This run uses the ASAP7 PDK with modified .lib files. The gates' delay, capacitance and power values were changed, so the results differ from those of the original ASAP7. The other PDK files (.lef, .gds, wire RC) are unchanged.

[src/rtl/alu_if.sv]
// Request/response bundle between an issuing stage and alu_exec_unit.
interface alu_if #(parameter int WIDTH = 32);
    logic             start;
    logic [1:0]       alu_op;
    logic [5:0]       func;
    logic [WIDTH-1:0] a;
    logic [WIDTH-1:0] b;
    logic             busy;
    logic             done;
    logic [WIDTH-1:0] result;
    logic [WIDTH-1:0] hi;
    logic             zero;
    logic             overflow;
    logic             illegal;

    modport master (output start, alu_op, func, a, b,
                    input  busy, done, result, hi, zero, overflow, illegal);
    modport slave  (input  start, alu_op, func, a, b,
                    output busy, done, result, hi, zero, overflow, illegal);
endinterface

[src/rtl/alu_exec_unit.sv]
// Integer execute unit: single-cycle add/sub/logic/slt, optional multi-cycle
// shift-add multiplier built only when ALU_MUL_EN is defined.
module alu_exec_unit #(
    parameter int WIDTH = 32
) (
    input logic  clk,
    input logic  rst,
    alu_if.slave io
);
    localparam logic [1:0] S_IDLE = 2'd0;
    localparam logic [1:0] S_MUL  = 2'd1;
    localparam logic [1:0] S_DONE = 2'd2;

    localparam logic [2:0] K_ADD = 3'd0;
    localparam logic [2:0] K_SUB = 3'd1;
    localparam logic [2:0] K_AND = 3'd2;
    localparam logic [2:0] K_OR  = 3'd3;
    localparam logic [2:0] K_XOR = 3'd4;
    localparam logic [2:0] K_SLT = 3'd5;
    localparam logic [2:0] K_MUL = 3'd6;
    localparam logic [2:0] K_ILL = 3'd7;

`ifdef ALU_MUL_EN
    localparam bit MUL_EN = 1'b1;
`else
    localparam bit MUL_EN = 1'b0;
`endif

    logic [1:0]       state;
    logic [2:0]       kind;
    logic [WIDTH-1:0] b_eff, sum, alu_res;
    logic             alu_ovf;
    logic [WIDTH-1:0] result_q, hi_q;
    logic             zero_q, ovf_q, ill_q;

    // Full 011000 outranks the x000 add pattern; outside an R-type mult build it is illegal.
    always_comb begin
        kind = K_ILL;
        case (io.alu_op)
            2'b00: kind = K_ADD;
            2'b01: kind = K_SUB;
            default: begin
                if (io.func == 6'b011000)
                    kind = (io.alu_op == 2'b10 && MUL_EN) ? K_MUL : K_ILL;
                else begin
                    case (io.func[3:0])
                        4'b0000, 4'b1000: kind = K_ADD;
                        4'b0010:          kind = (io.alu_op == 2'b10) ? K_SUB : K_ILL;
                        4'b0100, 4'b1100: kind = K_AND;
                        4'b0101, 4'b1101: kind = K_OR;
                        4'b0110, 4'b1110: kind = K_XOR;
                        4'b1010:          kind = K_SLT;
                        default:          kind = K_ILL;
                    endcase
                end
            end
        endcase
    end

    always_comb begin
        b_eff   = (kind == K_SUB) ? ~io.b : io.b;
        sum     = io.a + b_eff + {{(WIDTH-1){1'b0}}, kind == K_SUB};
        alu_res = '0;
        alu_ovf = 1'b0;
        case (kind)
            K_ADD, K_SUB: begin
                alu_res = sum;
                alu_ovf = (io.a[WIDTH-1] == b_eff[WIDTH-1]) && (sum[WIDTH-1] != io.a[WIDTH-1]);
            end
            K_AND: alu_res = io.a & io.b;
            K_OR:  alu_res = io.a | io.b;
            K_XOR: alu_res = io.a ^ io.b;
            K_SLT: alu_res = {{(WIDTH-1){1'b0}}, $signed(io.a) < $signed(io.b)};
            default: ;
        endcase
    end

`ifdef ALU_MUL_EN
    localparam int CW = $clog2(WIDTH);
    logic [CW-1:0]      cnt;
    logic [WIDTH-1:0]   mcand;
    logic [2*WIDTH-1:0] prod, prod_nxt;
    logic [WIDTH:0]     psum;

    // prod = {partial high, remaining multiplier bits}; each step adds then shifts right.
    always_comb begin
        psum     = {1'b0, prod[2*WIDTH-1:WIDTH]} + (prod[0] ? {1'b0, mcand} : '0);
        prod_nxt = {psum, prod[WIDTH-1:1]};
    end
`endif

    always_ff @(posedge clk) begin
        if (rst) begin
            state    <= S_IDLE;
            result_q <= '0;
            hi_q     <= '0;
            zero_q   <= 1'b1;
            ovf_q    <= 1'b0;
            ill_q    <= 1'b0;
`ifdef ALU_MUL_EN
            cnt      <= '0;
            mcand    <= '0;
            prod     <= '0;
`endif
        end else begin
            case (state)
                S_IDLE, S_DONE: begin
                    if (!io.start)
                        state <= S_IDLE;
`ifdef ALU_MUL_EN
                    else if (kind == K_MUL) begin
                        state <= S_MUL;
                        mcand <= io.a;
                        prod  <= {{WIDTH{1'b0}}, io.b};
                        cnt   <= CW'(WIDTH-1);
                    end
`endif
                    else begin
                        state    <= S_DONE;
                        result_q <= alu_res;
                        zero_q   <= (alu_res == '0);
                        ovf_q    <= alu_ovf;
                        ill_q    <= (kind == K_ILL);
                    end
                end
`ifdef ALU_MUL_EN
                S_MUL: begin
                    prod <= prod_nxt;
                    cnt  <= cnt - 1'b1;
                    if (cnt == '0) begin
                        state    <= S_DONE;
                        result_q <= prod_nxt[WIDTH-1:0];
                        hi_q     <= prod_nxt[2*WIDTH-1:WIDTH];
                        zero_q   <= (prod_nxt[WIDTH-1:0] == '0);
                        ovf_q    <= 1'b0;
                        ill_q    <= 1'b0;
                    end
                end
`endif
                default: state <= S_IDLE;
            endcase
        end
    end

    assign io.busy     = (state == S_MUL);
    assign io.done     = (state == S_DONE);
    assign io.result   = result_q;
    assign io.hi       = hi_q;
    assign io.zero     = zero_q;
    assign io.overflow = ovf_q;
    assign io.illegal  = ill_q;
endmodule

[src/flat_wrapper.sv]
// flat-port wrapper written by rule: the top's interface ports become plain ports
module alu_exec_unit_flat 
#(
    parameter int WIDTH = 32
)
  (clk, rst, io_start, io_alu_op, io_func, io_a, io_b, io_busy, io_done, io_result, io_hi, io_zero, io_overflow, io_illegal);
  alu_if #(.WIDTH(WIDTH)) io_i ();
  input logic clk;
  input logic rst;
  input wire logic [$bits(io_i.start)-1:0] io_start;
  input wire logic [$bits(io_i.alu_op)-1:0] io_alu_op;
  input wire logic [$bits(io_i.func)-1:0] io_func;
  input wire logic [$bits(io_i.a)-1:0] io_a;
  input wire logic [$bits(io_i.b)-1:0] io_b;
  output wire logic [$bits(io_i.busy)-1:0] io_busy;
  output wire logic [$bits(io_i.done)-1:0] io_done;
  output wire logic [$bits(io_i.result)-1:0] io_result;
  output wire logic [$bits(io_i.hi)-1:0] io_hi;
  output wire logic [$bits(io_i.zero)-1:0] io_zero;
  output wire logic [$bits(io_i.overflow)-1:0] io_overflow;
  output wire logic [$bits(io_i.illegal)-1:0] io_illegal;
  assign io_i.start = io_start;
  assign io_i.alu_op = io_alu_op;
  assign io_i.func = io_func;
  assign io_i.a = io_a;
  assign io_i.b = io_b;
  assign io_busy = io_i.busy;
  assign io_done = io_i.done;
  assign io_result = io_i.result;
  assign io_hi = io_i.hi;
  assign io_zero = io_i.zero;
  assign io_overflow = io_i.overflow;
  assign io_illegal = io_i.illegal;
  alu_exec_unit #(.WIDTH(WIDTH)) u_core (.clk(clk), .rst(rst), .io(io_i));
endmodule
[config.mk]
export PLATFORM = asap7
export DESIGN_NAME = alu_exec_unit_flat
export DESIGN_NICKNAME = d
export VERILOG_FILES = /design/src/rtl/alu_if.sv /design/src/rtl/alu_exec_unit.sv /design/src/flat_wrapper.sv
export SDC_FILE = /design/constraint.sdc
export NUM_CORES = 1
export LEC_CHECK = 0
export ABC_AREA = 1
export BUFFER_PORTS_ARGS = -buffer_cell BUFx2_ASAP7_75t_R
export CORE_AREA = 1 1 15 15.2
export CORNER = TC
export CTS_CLUSTER_DIAMETER = 20
export DETAILED_ROUTE_END_ITERATION = 8
export DIE_AREA = 0 0 16 16.2
export GPL_ROUTABILITY_DRIVEN = 0
export PLACE_DENSITY = 0.87
export SYNTH_ARGS = -nofsm -noshare
export SYNTH_HDL_FRONTEND = slang
export SYNTH_SLANG_ARGS = --single-unit
export TC_NLDM_LIB_FILES = /design/modified/asap7sc7p5t_AO_RVT_TT_nldm_211120.lib /design/modified/asap7sc7p5t_INVBUF_RVT_TT_nldm_220122.lib /design/modified/asap7sc7p5t_OA_RVT_TT_nldm_211120.lib /design/modified/asap7sc7p5t_SIMPLE_RVT_TT_nldm_211120.lib /design/modified/asap7sc7p5t_SEQ_RVT_TT_nldm_220123.lib
[constraint.sdc]
# times in ps, capacitances in fF
create_clock -name clk -period 990 [get_ports clk]
set_input_delay 148.5 -clock clk [delete_from_list [all_inputs] [get_ports clk]]
set_output_delay 148.5 -clock clk [all_outputs]
set_load 2 [all_outputs]
[asap7_excerpts/config.mk]
# Excerpt of asap7/config.mk
# The design's config.mk overrides what is set with ?=.
export DONT_USE_CELLS          = *x1p*_ASAP7* *xp*_ASAP7*
export DONT_USE_CELLS          += SDF* ICG*
export MIN_ROUTING_LAYER       ?= M2
export MIN_CLK_ROUTING_LAYER   ?= M4
export MAX_ROUTING_LAYER       ?= M7
[asap7_excerpts/tech.lef]
# Excerpt of asap7/lef/asap7_tech_1x_201209.lef
LAYER M2
  TYPE ROUTING ;
  DIRECTION HORIZONTAL ;
  WIDTH 0.018 ;
  PITCH 0.045 0.036 ;
END M2
LAYER M3
  TYPE ROUTING ;
  DIRECTION VERTICAL ;
  PITCH 0.036 ;
  WIDTH 0.018 ;
END M3
LAYER M4
  TYPE ROUTING ;
  DIRECTION HORIZONTAL ;
  PITCH 0.048 ;
  WIDTH 0.024 ;
END M4
LAYER M5
  TYPE ROUTING ;
  DIRECTION VERTICAL ;
  PITCH 0.048 ;
  WIDTH 0.024 ;
END M5
LAYER M6
  TYPE ROUTING ;
  DIRECTION HORIZONTAL ;
  PITCH 0.064 ;
  WIDTH 0.032 ;
END M6
LAYER M7
  TYPE ROUTING ;
  DIRECTION VERTICAL ;
  PITCH 0.064 ;
  WIDTH 0.032 ;
  TYPE ROUTING ;
  DIRECTION VERTICAL ;
END M7
# Excerpt of asap7/lef/asap7sc7p5t_28_R_1x_220121a.lef
SITE asap7sc7p5t
  CLASS CORE ;
  SIZE 0.054 BY 0.270 ;
END asap7sc7p5t
[asap7_excerpts/setRC.tcl]
# Excerpt of asap7/setRC.tcl
# kohm/um and fF/um, for estimates until the routed wires are extracted.
set_layer_rc -layer M2 -resistance 4.62311E-02 -capacitance 1.84542E-01
set_layer_rc -layer M3 -resistance 3.63251E-02 -capacitance 1.53955E-01
set_layer_rc -layer M4 -resistance 2.03083E-02 -capacitance 1.89434E-01
set_layer_rc -layer M5 -resistance 1.93005E-02 -capacitance 1.71593E-01
set_layer_rc -layer M6 -resistance 1.18619E-02 -capacitance 1.76146E-01
set_layer_rc -layer M7 -resistance 1.25311E-02 -capacitance 1.47030E-01
set_wire_rc -signal -resistance 3.23151E-02 -capacitance 1.73323E-01
set_wire_rc -clock -resistance 5.13971E-02 -capacitance 1.44549E-01
[asap7_excerpts/modified/cells.lib]
/* modified .lib (not the original values) */
/* An excerpt, not the whole library; the values are the modified ones that the flow read. Cells:
   for some kinds of gate, the type with the most instances after synthesis of the first run. Some
   cells of the worst setup path after synthesis of the first run are included. Delay tables are
   given for some arcs of that path, cut to the rows and columns near its slews and loads. Where
   several tables fit an arc's edges, the slowest sets its delay; tables that set no delay on this
   path are left out. The other tables are samples, cut to their first index points. Units and
   nominal conditions, the same in each file, are given once. Other cells, attributes and tables are
   omitted. */
/* /design/modified/asap7sc7p5t_AO_RVT_TT_nldm_211120.lib (modified) */
library (asap7sc7p5t_AO_RVT_TT_nldm_211120) {
  delay_model : table_lookup;
  capacitive_load_unit (1,ff);
  leakage_power_unit : "1pW";
  time_unit : "1ps";
  voltage_unit : "1V";
  input_threshold_pct_fall : 50;
  input_threshold_pct_rise : 50;
  nom_voltage : 0.7;
  output_threshold_pct_fall : 50;
  output_threshold_pct_rise : 50;
  slew_lower_threshold_pct_fall : 10;
  slew_lower_threshold_pct_rise : 10;
  slew_upper_threshold_pct_fall : 90;
  slew_upper_threshold_pct_rise : 90;
  lu_table_template (delay_template_7x7_x1) {
    variable_1 : input_net_transition;
    variable_2 : total_output_net_capacitance;
  }
  power_lut_template (power_template_7x7_x1) {
    variable_1 : input_transition_time;
    variable_2 : total_output_net_capacitance;
  }
  cell (AO21x1_ASAP7_75t_R) {
    area : 0.08748;
    leakage_power () {
      value : 115.266;
    }
    pin (Y) {
      direction : output;
      function : "(A1 * A2) + (B)";
      internal_power () {
        related_pin : "B";
        when : "(!A1 * !A2)";
        rise_power (power_template_7x7_x1) {
          index_1 ("5, 10");
          index_2 ("0.72, 1.44, 2.88");
          values ( \
            "0.0697397, 0.0725369, 0.074827", \
            "0.0668693, 0.0695085, 0.0718828" \
          );
        }
      }
    }
    pin (A1) {
      direction : input;
      capacitance : 0.795116;
    }
    pin (A2) {
      direction : input;
      capacitance : 0.815129;
    }
    pin (B) {
      direction : input;
      capacitance : 0.816154;
    }
  }
  cell (AOI21x1_ASAP7_75t_R) {
    area : 0.11664;
    pin (Y) {
      direction : output;
      function : "(!A1 * !B) + (!A2 * !B)";
      timing () {
        related_pin : "A2";
        timing_sense : negative_unate;
        timing_type : combinational;
        cell_fall (delay_template_7x7_x1) {
          index_1 ("10, 20, 40");
          index_2 ("2.88, 5.76");
          values ( \
            "14.2167, 21.856", \
            "16.4617, 24.1246", \
            "20.3044, 28.5839" \
          );
        }
      }
    }
    pin (A1) {
      direction : input;
      capacitance : 1.5909;
    }
    pin (A2) {
      direction : input;
      capacitance : 1.3775;
    }
    pin (B) {
      direction : input;
      capacitance : 1.62215;
    }
  }
}
/* /design/modified/asap7sc7p5t_INVBUF_RVT_TT_nldm_220122.lib (modified) */
library (asap7sc7p5t_INVBUF_RVT_TT_nldm_211120) {
  lu_table_template (delay_template_7x7_x1) {
    variable_1 : input_net_transition;
    variable_2 : total_output_net_capacitance;
  }
  cell (BUFx12f_ASAP7_75t_R) {
    area : 0.26244;
    pin (Y) {
      direction : output;
      function : "A";
      timing () {
        related_pin : "A";
        timing_sense : positive_unate;
        timing_type : combinational;
        cell_fall (delay_template_7x7_x1) {
          index_1 ("20, 40, 80");
          index_2 ("11.52, 23.04, 46.08");
          values ( \
            "26.8584, 31.2595, 39.0898", \
            "33.6279, 38.1507, 46.0588", \
            "43.0003, 47.7264, 55.8544" \
          );
        }
      }
    }
    pin (A) {
      direction : input;
      capacitance : 2.71774;
    }
  }
  cell (BUFx2_ASAP7_75t_R) {
    area : 0.0729;
    leakage_power () {
      value : 100.955;
    }
    pin (Y) {
      direction : output;
      function : "A";
    }
    pin (A) {
      direction : input;
      capacitance : 0.619764;
    }
  }
  cell (INVx1_ASAP7_75t_R) {
    area : 0.04374;
    leakage_power () {
      value : 40.927;
    }
    pin (Y) {
      direction : output;
      function : "!A";
      timing () {
        related_pin : "A";
        timing_sense : negative_unate;
        timing_type : combinational;
        cell_fall (delay_template_7x7_x1) {
          index_1 ("20, 40, 80, 160");
          index_2 ("0.72, 1.44, 2.88");
          values ( \
            "11.4199, 15.113, 20.7939", \
            "14.994, 20.1395, 27.779", \
            "19.614, 26.8012, 37.5122", \
            "25.4459, 35.3, 50.133" \
          );
        }
      }
    }
    pin (A) {
      direction : input;
      capacitance : 0.911294;
    }
  }
}
/* /design/modified/asap7sc7p5t_OA_RVT_TT_nldm_211120.lib (modified) */
library (asap7sc7p5t_OA_RVT_TT_nldm_211120) {
  lu_table_template (delay_template_7x7_x1) {
    variable_1 : input_net_transition;
    variable_2 : total_output_net_capacitance;
  }
  cell (OA21x2_ASAP7_75t_R) {
    area : 0.10206;
    leakage_power () {
      value : 128.032;
    }
    pin (Y) {
      direction : output;
      function : "(A1 * B) + (A2 * B)";
      timing () {
        related_pin : "A1";
        timing_sense : positive_unate;
        timing_type : combinational;
        cell_rise (delay_template_7x7_x1) {
          index_1 ("5, 10, 20");
          index_2 ("1.44, 2.88, 5.76");
          values ( \
            "32.1834, 37.8104, 47.577", \
            "34.5039, 40.1272, 49.8817", \
            "39.5548, 45.0926, 54.8643" \
          );
        }
      }
    }
    pin (A1) {
      direction : input;
      capacitance : 0.676714;
    }
    pin (A2) {
      direction : input;
      capacitance : 0.713567;
    }
    pin (B) {
      direction : input;
      capacitance : 0.698638;
    }
  }
}
/* /design/modified/asap7sc7p5t_SIMPLE_RVT_TT_nldm_211120.lib (modified) */
library (asap7sc7p5t_SIMPLE_RVT_TT_nldm_211120) {
  lu_table_template (delay_template_7x7_x1) {
    variable_1 : input_net_transition;
    variable_2 : total_output_net_capacitance;
  }
  power_lut_template (power_template_7x7_x1) {
    variable_1 : input_transition_time;
    variable_2 : total_output_net_capacitance;
  }
  cell (AND2x2_ASAP7_75t_R) {
    area : 0.08748;
    leakage_power () {
      value : 112.34;
    }
    pin (Y) {
      direction : output;
      function : "(A * B)";
      timing () {
        related_pin : "B";
        timing_sense : positive_unate;
        timing_type : combinational;
        cell_rise (delay_template_7x7_x1) {
          index_1 ("10, 20, 40");
          index_2 ("1.44, 2.88, 5.76");
          values ( \
            "20.4107, 23.908, 29.9904", \
            "23.3674, 26.8388, 32.9393", \
            "28.31, 31.8663, 38.037" \
          );
        }
      }
    }
    pin (A) {
      direction : input;
      capacitance : 0.686323;
    }
    pin (B) {
      direction : input;
      capacitance : 0.747377;
    }
  }
  cell (FAx1_ASAP7_75t_R) {
    area : 0.20412;
    pin (CON) {
      direction : output;
      function : "(!A * !B) + (!A * !CI) + (!B * !CI)";
      timing () {
        related_pin : "B";
        timing_sense : negative_unate;
        timing_type : combinational;
        when : "(!A * CI)";
        cell_rise (delay_template_7x7_x1) {
          index_1 ("20, 40");
          index_2 ("1.44, 2.88");
          values ( \
            "31.3688, 42.9105", \
            "37.7628, 49.3061" \
          );
        }
      }
    }
    pin (SN) {
      direction : output;
      function : "(A * B * !CI) + (A * !B * CI) + (!A * B * CI) + (!A * !B * !CI)";
    }
    pin (A) {
      direction : input;
      capacitance : 1.99139;
    }
    pin (B) {
      direction : input;
      capacitance : 2.17641;
    }
    pin (CI) {
      direction : input;
      capacitance : 1.62896;
    }
  }
  cell (MAJx2_ASAP7_75t_R) {
    area : 0.13122;
    leakage_power () {
      value : 173.044;
    }
    pin (Y) {
      direction : output;
      function : "(A * B) + (A * C) + (B * C)";
    }
    pin (A) {
      direction : input;
      capacitance : 0.651404;
    }
    pin (B) {
      direction : input;
      capacitance : 1.2292;
    }
    pin (C) {
      direction : input;
      capacitance : 1.04532;
    }
  }
  cell (NAND2x1_ASAP7_75t_R) {
    area : 0.08748;
    leakage_power () {
      value : 119.519;
    }
    pin (Y) {
      direction : output;
      function : "(!A) + (!B)";
      internal_power () {
        related_pin : "B";
        rise_power (power_template_7x7_x1) {
          index_1 ("5, 10");
          index_2 ("0.72, 1.44, 2.88");
          values ( \
            "0.190017, 0.197576, 0.203698", \
            "0.182542, 0.188464, 0.195314" \
          );
        }
      }
    }
    pin (A) {
      direction : input;
      capacitance : 1.02979;
    }
    pin (B) {
      direction : input;
      capacitance : 1.02994;
    }
  }
  cell (NAND2x2_ASAP7_75t_R) {
    area : 0.1458;
    pin (Y) {
      direction : output;
      function : "(!A) + (!B)";
      timing () {
        related_pin : "B";
        timing_sense : negative_unate;
        timing_type : combinational;
        cell_rise (delay_template_7x7_x1) {
          index_1 ("20, 40");
          index_2 ("1.44, 2.88, 5.76");
          values ( \
            "13.7198, 17.2577, 23.2574", \
            "18.345, 23.0993, 30.6837" \
          );
        }
      }
    }
    pin (A) {
      direction : input;
      capacitance : 1.99893;
    }
    pin (B) {
      direction : input;
      capacitance : 2.1211;
    }
  }
  cell (NOR2x1_ASAP7_75t_R) {
    area : 0.08748;
    leakage_power () {
      value : 71.3946;
    }
    pin (Y) {
      direction : output;
      function : "(!A * !B)";
    }
    pin (A) {
      direction : input;
      capacitance : 1.27173;
    }
    pin (B) {
      direction : input;
      capacitance : 1.29182;
    }
  }
  cell (NOR2x2_ASAP7_75t_R) {
    area : 0.1458;
    pin (Y) {
      direction : output;
      function : "(!A * !B)";
      timing () {
        related_pin : "A";
        timing_sense : negative_unate;
        timing_type : combinational;
        cell_fall (delay_template_7x7_x1) {
          index_1 ("10, 20, 40");
          index_2 ("2.88, 5.76, 11.52");
          values ( \
            "16.9067, 23.2187, 35.6658", \
            "21.5181, 27.8577, 40.2385", \
            "28.7025, 36.6719, 49.5069" \
          );
        }
      }
    }
    pin (A) {
      direction : input;
      capacitance : 2.4521;
    }
    pin (B) {
      direction : input;
      capacitance : 2.60455;
    }
  }
  cell (OR3x1_ASAP7_75t_R) {
    area : 0.08748;
    leakage_power () {
      value : 76.0656;
    }
    pin (Y) {
      direction : output;
      function : "(A) + (B) + (C)";
      timing () {
        related_pin : "A";
        timing_sense : positive_unate;
        timing_type : combinational;
        cell_rise (delay_template_7x7_x1) {
          index_1 ("5, 10, 20");
          index_2 ("0.72, 1.44, 2.88");
          values ( \
            "17.2961, 21.2745, 28.8349", \
            "19.4745, 23.4454, 31.0177", \
            "23.212, 27.1925, 34.7732" \
          );
        }
      }
    }
    pin (A) {
      direction : input;
      capacitance : 0.721641;
    }
    pin (B) {
      direction : input;
      capacitance : 0.674736;
    }
    pin (C) {
      direction : input;
      capacitance : 0.675085;
    }
  }
  cell (TIELOx1_ASAP7_75t_R) {
    area : 0.04374;
    leakage_power () {
      value : 2.30127;
    }
    pin (L) {
      direction : output;
      function : "0";
    }
  }
  cell (XOR2x2_ASAP7_75t_R) {
    area : 0.16038;
    leakage_power () {
      value : 212.973;
    }
    pin (Y) {
      direction : output;
      function : "(A * !B) + (!A * B)";
      timing () {
        related_pin : "A";
        timing_sense : negative_unate;
        timing_type : combinational;
        when : "B";
        cell_fall (delay_template_7x7_x1) {
          index_1 ("20, 40");
          index_2 ("1.44, 2.88");
          values ( \
            "36.9015, 40.5227", \
            "41.6794, 45.2915" \
          );
        }
      }
    }
    pin (A) {
      direction : input;
      capacitance : 1.16025;
    }
    pin (B) {
      direction : input;
      capacitance : 1.22476;
    }
  }
}
/* /design/modified/asap7sc7p5t_SEQ_RVT_TT_nldm_220123.lib (modified) */
library (asap7sc7p5t_SEQ_RVT_TT_nldm_220123) {
  lu_table_template (delay_template_7x7) {
    variable_1 : input_net_transition;
    variable_2 : total_output_net_capacitance;
  }
  power_lut_template (passive_power_template_7x1) {
    variable_1 : input_transition_time;
  }
  cell (DFFHQNx1_ASAP7_75t_R) {
    area : 0.2916;
    leakage_power () {
      value : 280.279;
    }
    pin (QN) {
      direction : output;
      function : "IQN";
      timing () {
        related_pin : "CLK";
        timing_sense : non_unate;
        timing_type : rising_edge;
        cell_rise (delay_template_7x7) {
          index_1 ("5, 10");
          index_2 ("0.72, 1.44, 2.88");
          values ( \
            "80.6432, 89.0246, 102.675", \
            "83.6114, 92.0023, 105.656" \
          );
        }
      }
    }
    pin (CLK) {
      direction : input;
      capacitance : 0.640894;
      internal_power () {
        when : "(!D * !QN)";
        fall_power (passive_power_template_7x1) {
          index_1 ("5, 10, 20");
          values ( \
            "0.545145, 0.541885, 0.536281" \
          );
        }
      }
    }
    pin (D) {
      direction : input;
      capacitance : 0.75441;
    }
    ff (IQN,IQNN) {
      clocked_on : "CLK";
      next_state : "!D";
    }
  }
}
# results with the modified .lib
Use of the excerpt's cells after synthesis of the first run
{"lib_cell": "AO21x1", "count": 189, "area_um2": 16.534}
{"lib_cell": "INVx1", "count": 155, "area_um2": 6.780}
{"lib_cell": "AOI21x1", "count": 126, "area_um2": 14.697}
{"lib_cell": "NAND2x1", "count": 101, "area_um2": 8.835}
{"lib_cell": "AND2x2", "count": 96, "area_um2": 8.398}
{"lib_cell": "BUFx2", "count": 84, "area_um2": 6.124}
{"lib_cell": "DFFHQNx1", "count": 36, "area_um2": 10.498}
{"lib_cell": "XOR2x2", "count": 29, "area_um2": 4.651}
{"lib_cell": "NAND2x2", "count": 23, "area_um2": 3.353}
{"lib_cell": "NOR2x1", "count": 23, "area_um2": 2.012}
{"lib_cell": "MAJx2", "count": 14, "area_um2": 1.837}
{"lib_cell": "OR3x1", "count": 6, "area_um2": 0.525}
{"lib_cell": "BUFx12f", "count": 5, "area_um2": 1.312}
{"lib_cell": "OA21x2", "count": 5, "area_um2": 0.510}
{"lib_cell": "NOR2x2", "count": 4, "area_um2": 0.583}
{"lib_cell": "FAx1", "count": 1, "area_um2": 0.204}
{"lib_cell": "TIELOx1", "count": 1, "area_um2": 0.044}
{"lib_cell": "other types (23)", "count": 250, "area_um2": 35.313}
{"lib_cell": "all cells", "count": 1148, "area_um2": 122.210}

Worst setup path after synthesis of the first run, arc by arc
Ideal clock, no wire load.
{"block": "synth_path_start", "path_type": "input port to flip-flop", "input_arrival_ps": 148.5}
{"lib_cell": "BUFx6f", "arc": "A to Y", "edge_in_out": "rise to rise", "input_slew_ps": 0.0, "fanout": 5, "load_fF": 8.65, "arc_delay_ps": 19.6, "t_out_ps": 168.1}
{"lib_cell": "NOR2x2", "arc": "A to Y", "edge_in_out": "rise to fall", "input_slew_ps": 19.0, "fanout": 2, "load_fF": 4.70, "arc_delay_ps": 25.1, "t_out_ps": 193.2}
{"lib_cell": "NAND2x2", "arc": "B to Y", "edge_in_out": "fall to rise", "input_slew_ps": 29.9, "fanout": 1, "load_fF": 2.12, "arc_delay_ps": 18.0, "t_out_ps": 211.1}
{"lib_cell": "NAND2x2", "arc": "B to Y", "edge_in_out": "rise to fall", "input_slew_ps": 19.2, "fanout": 2, "load_fF": 4.04, "arc_delay_ps": 15.2, "t_out_ps": 226.3}
{"lib_cell": "NAND3x2", "arc": "B to Y", "edge_in_out": "fall to rise", "input_slew_ps": 18.6, "fanout": 4, "load_fF": 3.64, "arc_delay_ps": 22.4, "t_out_ps": 248.7}
{"lib_cell": "AOI21x1", "arc": "A2 to Y", "edge_in_out": "rise to fall", "input_slew_ps": 33.3, "fanout": 2, "load_fF": 4.11, "arc_delay_ps": 22.5, "t_out_ps": 271.2}
{"lib_cell": "BUFx12f", "arc": "A to Y", "edge_in_out": "fall to fall", "input_slew_ps": 30.9, "fanout": 10, "load_fF": 16.19, "arc_delay_ps": 32.3, "t_out_ps": 303.5}
{"lib_cell": "BUFx6f", "arc": "A to Y", "edge_in_out": "fall to fall", "input_slew_ps": 17.6, "fanout": 10, "load_fF": 10.08, "arc_delay_ps": 28.5, "t_out_ps": 332.0}
{"lib_cell": "NAND3x1", "arc": "A to Y", "edge_in_out": "fall to rise", "input_slew_ps": 18.1, "fanout": 3, "load_fF": 3.16, "arc_delay_ps": 24.9, "t_out_ps": 356.9}
{"lib_cell": "NAND2x1", "arc": "A to Y", "edge_in_out": "rise to fall", "input_slew_ps": 47.1, "fanout": 1, "load_fF": 2.18, "arc_delay_ps": 20.2, "t_out_ps": 377.2}
{"lib_cell": "FAx1", "arc": "B to CON", "edge_in_out": "fall to rise", "input_slew_ps": 22.1, "fanout": 2, "load_fF": 1.72, "arc_delay_ps": 34.3, "t_out_ps": 411.4}
{"lib_cell": "INVx1", "arc": "A to Y", "edge_in_out": "rise to fall", "input_slew_ps": 52.4, "fanout": 2, "load_fF": 2.44, "arc_delay_ps": 28.1, "t_out_ps": 439.6}
{"lib_cell": "AOI21x1", "arc": "B to Y", "edge_in_out": "fall to rise", "input_slew_ps": 31.6, "fanout": 3, "load_fF": 3.53, "arc_delay_ps": 27.8, "t_out_ps": 467.4}
{"lib_cell": "NAND2x1", "arc": "B to Y", "edge_in_out": "rise to fall", "input_slew_ps": 37.7, "fanout": 1, "load_fF": 1.59, "arc_delay_ps": 17.5, "t_out_ps": 484.9}
{"lib_cell": "AOI21x1", "arc": "A1 to Y", "edge_in_out": "fall to rise", "input_slew_ps": 20.5, "fanout": 4, "load_fF": 4.81, "arc_delay_ps": 27.9, "t_out_ps": 512.7}
{"lib_cell": "AO21x1", "arc": "A1 to Y", "edge_in_out": "rise to rise", "input_slew_ps": 45.6, "fanout": 3, "load_fF": 3.06, "arc_delay_ps": 31.7, "t_out_ps": 544.4}
{"lib_cell": "XOR2x2", "arc": "A to Y", "edge_in_out": "rise to fall", "input_slew_ps": 29.0, "fanout": 1, "load_fF": 1.38, "arc_delay_ps": 38.9, "t_out_ps": 583.3}
{"lib_cell": "AOI21x1", "arc": "A2 to Y", "edge_in_out": "fall to rise", "input_slew_ps": 14.3, "fanout": 2, "load_fF": 2.12, "arc_delay_ps": 17.0, "t_out_ps": 600.3}
{"lib_cell": "AND2x2", "arc": "B to Y", "edge_in_out": "rise to rise", "input_slew_ps": 24.8, "fanout": 1, "load_fF": 0.78, "arc_delay_ps": 23.0, "t_out_ps": 623.3}
{"lib_cell": "AND3x1", "arc": "C to Y", "edge_in_out": "rise to rise", "input_slew_ps": 9.1, "fanout": 1, "load_fF": 1.35, "arc_delay_ps": 26.6, "t_out_ps": 649.9}
{"lib_cell": "AND3x4", "arc": "B to Y", "edge_in_out": "rise to rise", "input_slew_ps": 17.8, "fanout": 1, "load_fF": 1.47, "arc_delay_ps": 27.6, "t_out_ps": 677.5}
{"lib_cell": "AO31x2", "arc": "A2 to Y", "edge_in_out": "rise to rise", "input_slew_ps": 11.0, "fanout": 1, "load_fF": 0.75, "arc_delay_ps": 19.2, "t_out_ps": 696.7}
{"block": "synth_capture", "arrival_time_ps": 696.7, "required_time_ps": 955.8, "setup_slack_ps": 259.1}

# results with the modified .lib
==> metrics.txt, run 1 <==
outcome=finished clean; Post-synth ARST share=0%; Hold Fails Final Rpt=0; Crit path required time=1033 ps; flip-flop and latch area=~10 µm²; gr usage total=between 10% and 20%; vias per inst=between 7 and 8; post-CTS setup buffers=0; Post-synth top flop=DFFHQNx1; crit path capture=u_core.io.overflow$_SDFFE_PP0P_; WL/cell=around 2.0 µm; hpwl dp=roughly 2.2 mm; crit share post-route=between 70% and 80%; maximum clock rate=around 1300 MHz; Worst Setup SP=io_func[0]; post-route setup TNS=0 ps; total chip power=around 280 µW; WP data arrival=approximately 800 ps; crit-path max cell delay=between 80 and 90 ps; share of layout cells above drive strength 1=a little under 30%; CP max FO=24; Clock transition at path regs=approximately 34 ps; Setup-failing EPs final=0; Max Root-Sink Buffers=2; multi-input combinational cell area=roughly 96 µm²; nets@finish=1,282; endpoint class of the critical path=flop; RSZ-0062 raised after global routing=false; largest net degree at the start of global routing=37; total number of vias=approximately 9,700; initial core utilization=62.5%; top cells by area, synth=AO21x1 14%, AOI21x1 12%, NAND3x1 12%; Inserted Clock Buffers=5; Crit path depth=18; hold-fix buffers at CTS=0; routed length on M4=291 µm; vias in the first global route=a little under 9,000; VDD IR max=roughly 0.96 mV; Startpoint Class=input port; FF-to-FF Start=u_core.io.result[2]$_SDFFE_PP0P_; Worst-Margin Slew=roughly 220 ps; CTS tree=built; CP Buf/Inv Count=3; clock sink count=36; final slew viol count=0; WL M2=between 1 and 1.5 mm; grt ovf=0; CP Class=in -> reg; Die H=roughly 16 µm; Post-Syn Area per Cell=0.106 µm²; Die Wd=around 16 µm; cell mode on critical path=AND2x2; Worst Hold Class=reg -> reg; post-synthesis register bit count=36; largest area contributor in the netlist=AO21x1; # IOs=between 100 and 150; Antenna Nets Post-Route=0; relative slew slack=about 31%; min cycle time layout=756 ps; Area Growth Syn to Fin=4.46%; clk root buf=BUFx4; synth warn=1; r2r worst-path depth=3; CP Cell Sequence=BUFx2 > NOR2x2 > NAND3x2 > AO31x2 > BUFx6f > BUFx3 > AO21x1 > NAND3x1 > NAND2x1 > AND2x2 > AND2x4 > AND2x2 > AND2x2 > NAND2x2 > NAND2x2 > XOR2x2 > OR4x1 > AOI21x1; core footprint=196 µm²; M3 WL=between 1 and 1.5 mm; share of the synthesized area in the top cell type=between 10% and 20%; pwr/cell area=around 2200 nW/µm²; Leakage Power=between 0.09 and 0.1 µW; H-tree Lvls=2; Die ar.=approximately 260 µm²; drt total wl=approximately 2.6 mm; number of diodes=0; max cap viols=0; DR DRC count=0; later-pin clock latency in the skew report=between 60 and 70 ps; router iterations before antenna repair=4; library cells used by synthesis=40; global-route wire length before repair=between 4 and 5 mm; FP Rows=52; delay-heaviest family, CP=simple AND/OR/NAND/NOR gates; reg2reg end=u_core.io.result[2]$_SDFFE_PP0P_; filler instances=between 1,000 and 1,500; r2r setup slk=777 ps; mapped cell area=roughly 120 µm²; CTS-repair resized insts=0; cell count after synthesis=about 1,100; register area share after synthesis=under 10%; CP max-delay cell=AO31x2; Worst Skew=0 ps; PortBufs=110; 1st-iter DRT viols=roughly 190
[worst register-to-register path, delay by kind of cell, from the launching register on]
kind / cells / stage delay [ps]
flip-flops: 1 / 96
AO/OA/AOI/OAI: 2 / 77
buffers and inverters: 1 / 23
[worst min path at each step]
stage / to / cells past startpoint / slack, ps / from
after global routing: u_core.io.result[3]$_SDFFE_PP0P_ / 2 / 102 / u_core.io.result[3]$_SDFFE_PP0P_
after detailed placement: u_core.io.result[3]$_SDFFE_PP0P_ / 2 / 101 / u_core.io.result[3]$_SDFFE_PP0P_
after CTS: u_core.io.result[3]$_SDFFE_PP0P_ / 2 / 100 / u_core.io.result[3]$_SDFFE_PP0P_
after floorplan: u_core.io.result[9]$_SDFFE_PP0P_ / 2 / 99 / u_core.io.result[9]$_SDFFE_PP0P_
after global placement: u_core.io.result[6]$_SDFFE_PP0P_ / 2 / 101 / u_core.io.result[6]$_SDFFE_PP0P_
final: u_core.io.result[20]$_SDFFE_PP0P_ / 2 / 100 / u_core.io.result[20]$_SDFFE_PP0P_
[where the power goes]
part | internal [µW] | switching [µW] | leakage, µW
clock network | 10.7 | 19.7 | 0.000605
registers | 45.6 | 2.91 | 0.00995
logic | 67.3 | 138 | 0.0795
total | 124 | 161 | 0.0901
[synthesized netlist by cell type (5+ instances only)]
library cell	n
AO21x1	189
INVx1	155
AOI21x1	126
NAND2x1	101
AND2x2	96
NAND3x1	89
BUFx2	84
AND3x1	57
DFFHQNx1	36
XOR2x2	29
AO221x1	26
NAND2x2	23
NOR2x1	23
MAJx2	14
XNOR2x2	11
AO21x2	9
NAND3x2	9
AO31x2	7
INVx2	6
OR3x1	6
BUFx12f	5
BUFx3	5
OA21x2	5
[metrics by stage]
stage / utilization, % / std cells / area (µm²) / setup slack [ps] / hold WS (ps)
after floorplan: - / 1180 / 124 / 259 / 98.9
after global placement: 64.9 / 1303 / 127 / 171 / 101
after detailed placement: 64.9 / 1303 / 127 / 161 / 101
after CTS: 65.3 / 1311 / 128 / 243 / 100
after global routing: 65.3 / 1311 / 128 / 217 / 102
final: 65.3 / 1311 / 128 / 234 / 100
[final cells by class]
type	count	share of cell area (%)
tap	104	2.38
multi-input combinational	848	74.9
tie	33	1.13
clock inverter	3	0.160
timing repair buffer	121	7.22
sequential	36	8.22
clock buffer	5	0.400
inverter	161	5.60
[kinds of logic (layout without fill, tap and decap cells)]
group	after synthesis	count (layout)	share of synthesized area, %
and+or+nand+nor	417	417	38.2
AOI/OAI and AO/OA	376	376	33.1
buffers and inverters	263	290	13.1
xor gates and xnor gates	40	40	5.25
DFF	36	36	8.59
adders and majority gates	15	15	1.67
other	1	33	0.0358
[routing by layer]
metal | share of wire, % | track usage, % | up-vias
M3 | 47 | 23.3 | 602
M7 | 0 | 0 | -
M5 | 2.8 | 2.29 | 0
M6 | 0 | 0 | 0
M1 | - | - | 3885
M2 | 39 | 29.9 | 5117
M4 | 11 | 2.15 | 75
[registers in the layout, indices dropped and copies added (netlist names)]
| register | cells |
|---|---|
| u_core.io.result | 32 |
| u_core.io.illegal | 1 |
| u_core.io.overflow | 1 |
| u_core.io.zero | 1 |
| u_core.state | 1 |
[layout by cell type, fill, tap and decap left out, types with 9 or more instances in the layout]
cell and n:
AO21x1 189, INVx1 154, AOI21x1 126, BUFx2 110
NAND2x1 101, AND2x2 96, NAND3x1 89, AND3x1 57
DFFHQNx1 36, TIELOx1 33, XOR2x2 29, AO221x1 26
NAND2x2 23, NOR2x1 23, MAJx2 14, XNOR2x2 11
INVx2 9, NAND3x2 9, AO21x2 9
Power figures use the tool's default switching activity.
==> inputs of run 2 (changes only) <==
ABC_AREA = 0   (was 1)
CORE_AREA = 1 1 16.2 16.4   (was 1 1 15 15.2)
DIE_AREA = 0 0 17.2 17.4   (was 0 0 16 16.2)
PLACE_DENSITY = 0.79   (was 0.87)
clock period = 665 ps   (was 990 ps; I/O delays follow)
# results with the modified .lib
==> metrics.txt, run 2 <==
outcome=finished with violations; failing checks=negative setup slack; cell with the most instances after synthesis=BUFx2; crit share post-route=102%; pwr/cell area=3430 nW/µm² (+54%); maximum clock rate=approximately 1500 MHz; Worst Setup SP=io_func[0]; largest area contributor in the netlist=XNOR2x2; Post-synth top flop=DFFHQNx1; CP Cell Sequence=BUFx12f > OR2x2 > OR5x1 > AND4x2 > OA21x2 > OA211x2 > OA33x2 > OA211x2 > AO221x1 > AO22x2 > XNOR2x1 > OA21x2 > AND4x1 > AND5x1 > AO31x2; mapped cell area=123 µm² (+0.46%); Worst Hold Class=in -> reg; global-route wire length before repair=4.93 mm (+19%); min cycle time layout=680 ps; Crit path required time=714 ps (-319 ps); final slew viol count=0 (unchanged); commonest non-fill, non-tap cell in the layout=BUFx3; WHS=86.6 ps (-13.5 ps); flip-flop and latch area=10.5 µm² (unchanged); 1st-iter DRT viols=272 (+46%); filler instances=1,237 (+10%); r2r worst-path depth=3 (unchanged); initial core utilization=53.5% (-9.0 points); CP max-delay cell=OA211x2; number of flip-flops in the largest register=32 (unchanged); WP data arrival=729 ps (-71 ps); crit-path max cell delay=78 ps (-3 ps); CP Class=in -> reg; top cells by count, synth=128 x BUFx2, 125 x AO21x1, 113 x INVx1, 100 x XNOR2x2, 80 x AND2x2; Setup WS post-layout=-14.7 ps (-248 ps); reg2reg end=u_core.io.result[28]$_SDFFE_PP0P_; number of diodes=0 (unchanged); total number of vias=11,400 (+18%); # IOs=144 (unchanged); PortBufs=110 (unchanged); CTS tree=built; Post-synth ARST share=0% (unchanged); Startpoint Class=input port; crit path capture=u_core.io.zero$_SDFFE_PP1P_; hold-fix buffers at CTS=0 (unchanged); Die ar.=299 µm² (+15%); grt ovf=0 (unchanged); VDD IR max=1.75 mV (+82%); Die Wd=17.2 µm (+7.5%); WL/cell=2.14 µm (+9.1%); max cap viols=0 (unchanged); register area share after synthesis=8.55% (-0.040 points); RSZ-0062 raised after global routing=true; core footprint=229 µm² (+17%); relative slew slack=36.1% (+5.0 points); Max Root-Sink Buffers=2 (unchanged); Worst-Margin Slew=205 ps (-16.0 ps); library cells used by synthesis=47 (+18%); placed cells=1,467 (+13%); share of the synthesized area in the top cell type=13.1% (-0.47 points); Die H=17.4 µm (+7.4%); later-pin clock latency in the skew report=67 ps (about the same); router iterations before antenna repair=4 (unchanged); Hold Startpoint=rst; drt total wl=3.19 mm (+24%); Clock transition at path regs=32 ps (-2 ps); share of layout cells above drive strength 1=55.5% (+26 points); synth warn=1 (unchanged); multi-input combinational cell area=96.8 µm² (+1.2%); hpwl dp=2.61 mm (+19%); Leakage Power=0.106 µW (+17%); r2r setup slk=446 ps (-331 ps); Inserted Clock Buffers=5 (unchanged); cell count after synthesis=1,144 (-0.35%); FP Rows=56 (+7.7%); Antenna Nets Post-Route=0 (unchanged); Hold Fails Final Rpt=0 (unchanged); largest net degree at the start of global routing=49 (+32%); clk root buf=BUFx4; Area Growth Syn to Fin=20.8%; FF-to-FF Start=u_core.io.result[28]$_SDFFE_PP0P_; nets@finish=1,457 (+14%); Setup-failing EPs final=6 (+6); Worst Skew=0 ps (unchanged); endpoint class of the critical path=flop; CP max FO=6 (-75%); post-synthesis register bit count=36 (unchanged); fin util=64.6% (-0.62 points); Final Non-Filler Cells=1,494 (+14%); most frequent cells in the layout=195 x BUFx3, 122 x AO21x1, 111 x INVx1; Post-Syn Area per Cell=0.107 µm² (+0.82%); clock sink count=36 (unchanged); vias in the first global route=10,100 (+13%); total chip power=509 µW (+79%); top cells by area, synth=XNOR2x2 13%, AO21x1 8.9%, DFFHQNx1 8.6%; DR DRC count=0 (unchanged); vias per inst=7.62 (+3.2%); gr usage total=12.4% (+0.45 points); H-tree Lvls=2 (unchanged)
==> run 2: cell types whose count changed in the layout (fill, tap and decap cells not counted), moves of 53 or more <==
| cell | delta |
|---|---|
| NAND3x1 | -86 |
| BUFx3 | +188 |
| AO21x1 | -67 |
| OR3x1 | +53 |
| XNOR2x2 | +89 |
| AOI21x1 | -104 |
| OA21x2 | +74 |
| OA211x2 | +60 |
==> run 2: worst max-delay path, delay by kind of cell <==
family          cells  cell delay [ps]
compound gates      8              398
xor+xnor            1               19
buf+inv             1               15
simple gates        5              193
==> run 2: per-layer routing <==
layer / up-vias / wire [µm] / track usage, %
M4: 92 / 418 / 2.53
M6: 0 / 0 / 0
M1: 4411 / - / -
M3: 905 / 1540 / 25.1
M7: - / 0 / 0
M5: 0 / 104 / 2.51
M2: 5974 / 1130 / 29.7
==> run 2: repair_timing <==
action | in CTS | in global routing
setup buffers | 14 | 3
pin swaps | 20 | 29
gates resized for setup | 22 | 13
gates cloned | 2 | 0
setup endpoints to repair | 11 | 13
==> run 2: cell type report <==
| class | instances | area share [%] |
|---|---|---|
| inverter | 114 | 3.39 |
| tie | 33 | 0.973 |
| sequential | 36 | 7.08 |
| timing repair buffer | 338 | 20.6 |
| clock buffer | 5 | 0.344 |
| tap | 112 | 2.20 |
| multi-input combinational | 853 | 65.3 |
| clock inverter | 3 | 0.138 |
==> run 2: cells by family (layout without fill, tap and decap cells) <==
| logic type | Yosys count | count (layout) | synth area share, % |
|---|---|---|---|
| XOR/XNOR | 109 | 109 | 14.3 |
| adder cells (fa/ha/maj) | 27 | 27 | 2.95 |
| AO/OA/AOI/OAI | 414 | 414 | 39.0 |
| AND/OR/NAND/NOR | 303 | 303 | 22.4 |
| buffers and inverters | 254 | 460 | 12.8 |
| flip-flops | 36 | 36 | 8.55 |
| other | 1 | 33 | 0.0356 |
==> run 2: worst min-delay path by stage <==
stage                                                   end  slack (ps)  depth (start not counted)
after floorplan            u_core.io.result[1]$_SDFFE_PP0P_          97                          1
after global placement     u_core.io.result[1]$_SDFFE_PP0P_         100                          1
after detailed placement   u_core.io.result[1]$_SDFFE_PP0P_          99                          1
after CTS                   u_core.io.overflow$_SDFFE_PP0P_          84                          2
after global routing      u_core.io.result[14]$_SDFFE_PP0P_          87                          2
final                       u_core.io.overflow$_SDFFE_PP0P_          87                          2
==> run 2: metrics by stage <==
stage	area, µm²	setup TNS [ps]	worst slack [ps]
3_5_place_dp	145	-1485	-114
4_1_cts	148	-14.2	-9.92
5_1_grt	148	-85.9	-23.4
6_report	148	-30.7	-14.7
3_3_place_gp	145	-1407	-106
2_1_floorplan	125	-950	-144
==> run 2: where the power goes <==
part           switching, µW  internal (µW)  total (µW)
sequential              4.23           68.5        72.7
clock                   29.0           15.9        44.9
combinational            199            193         391
total                    232            277         509
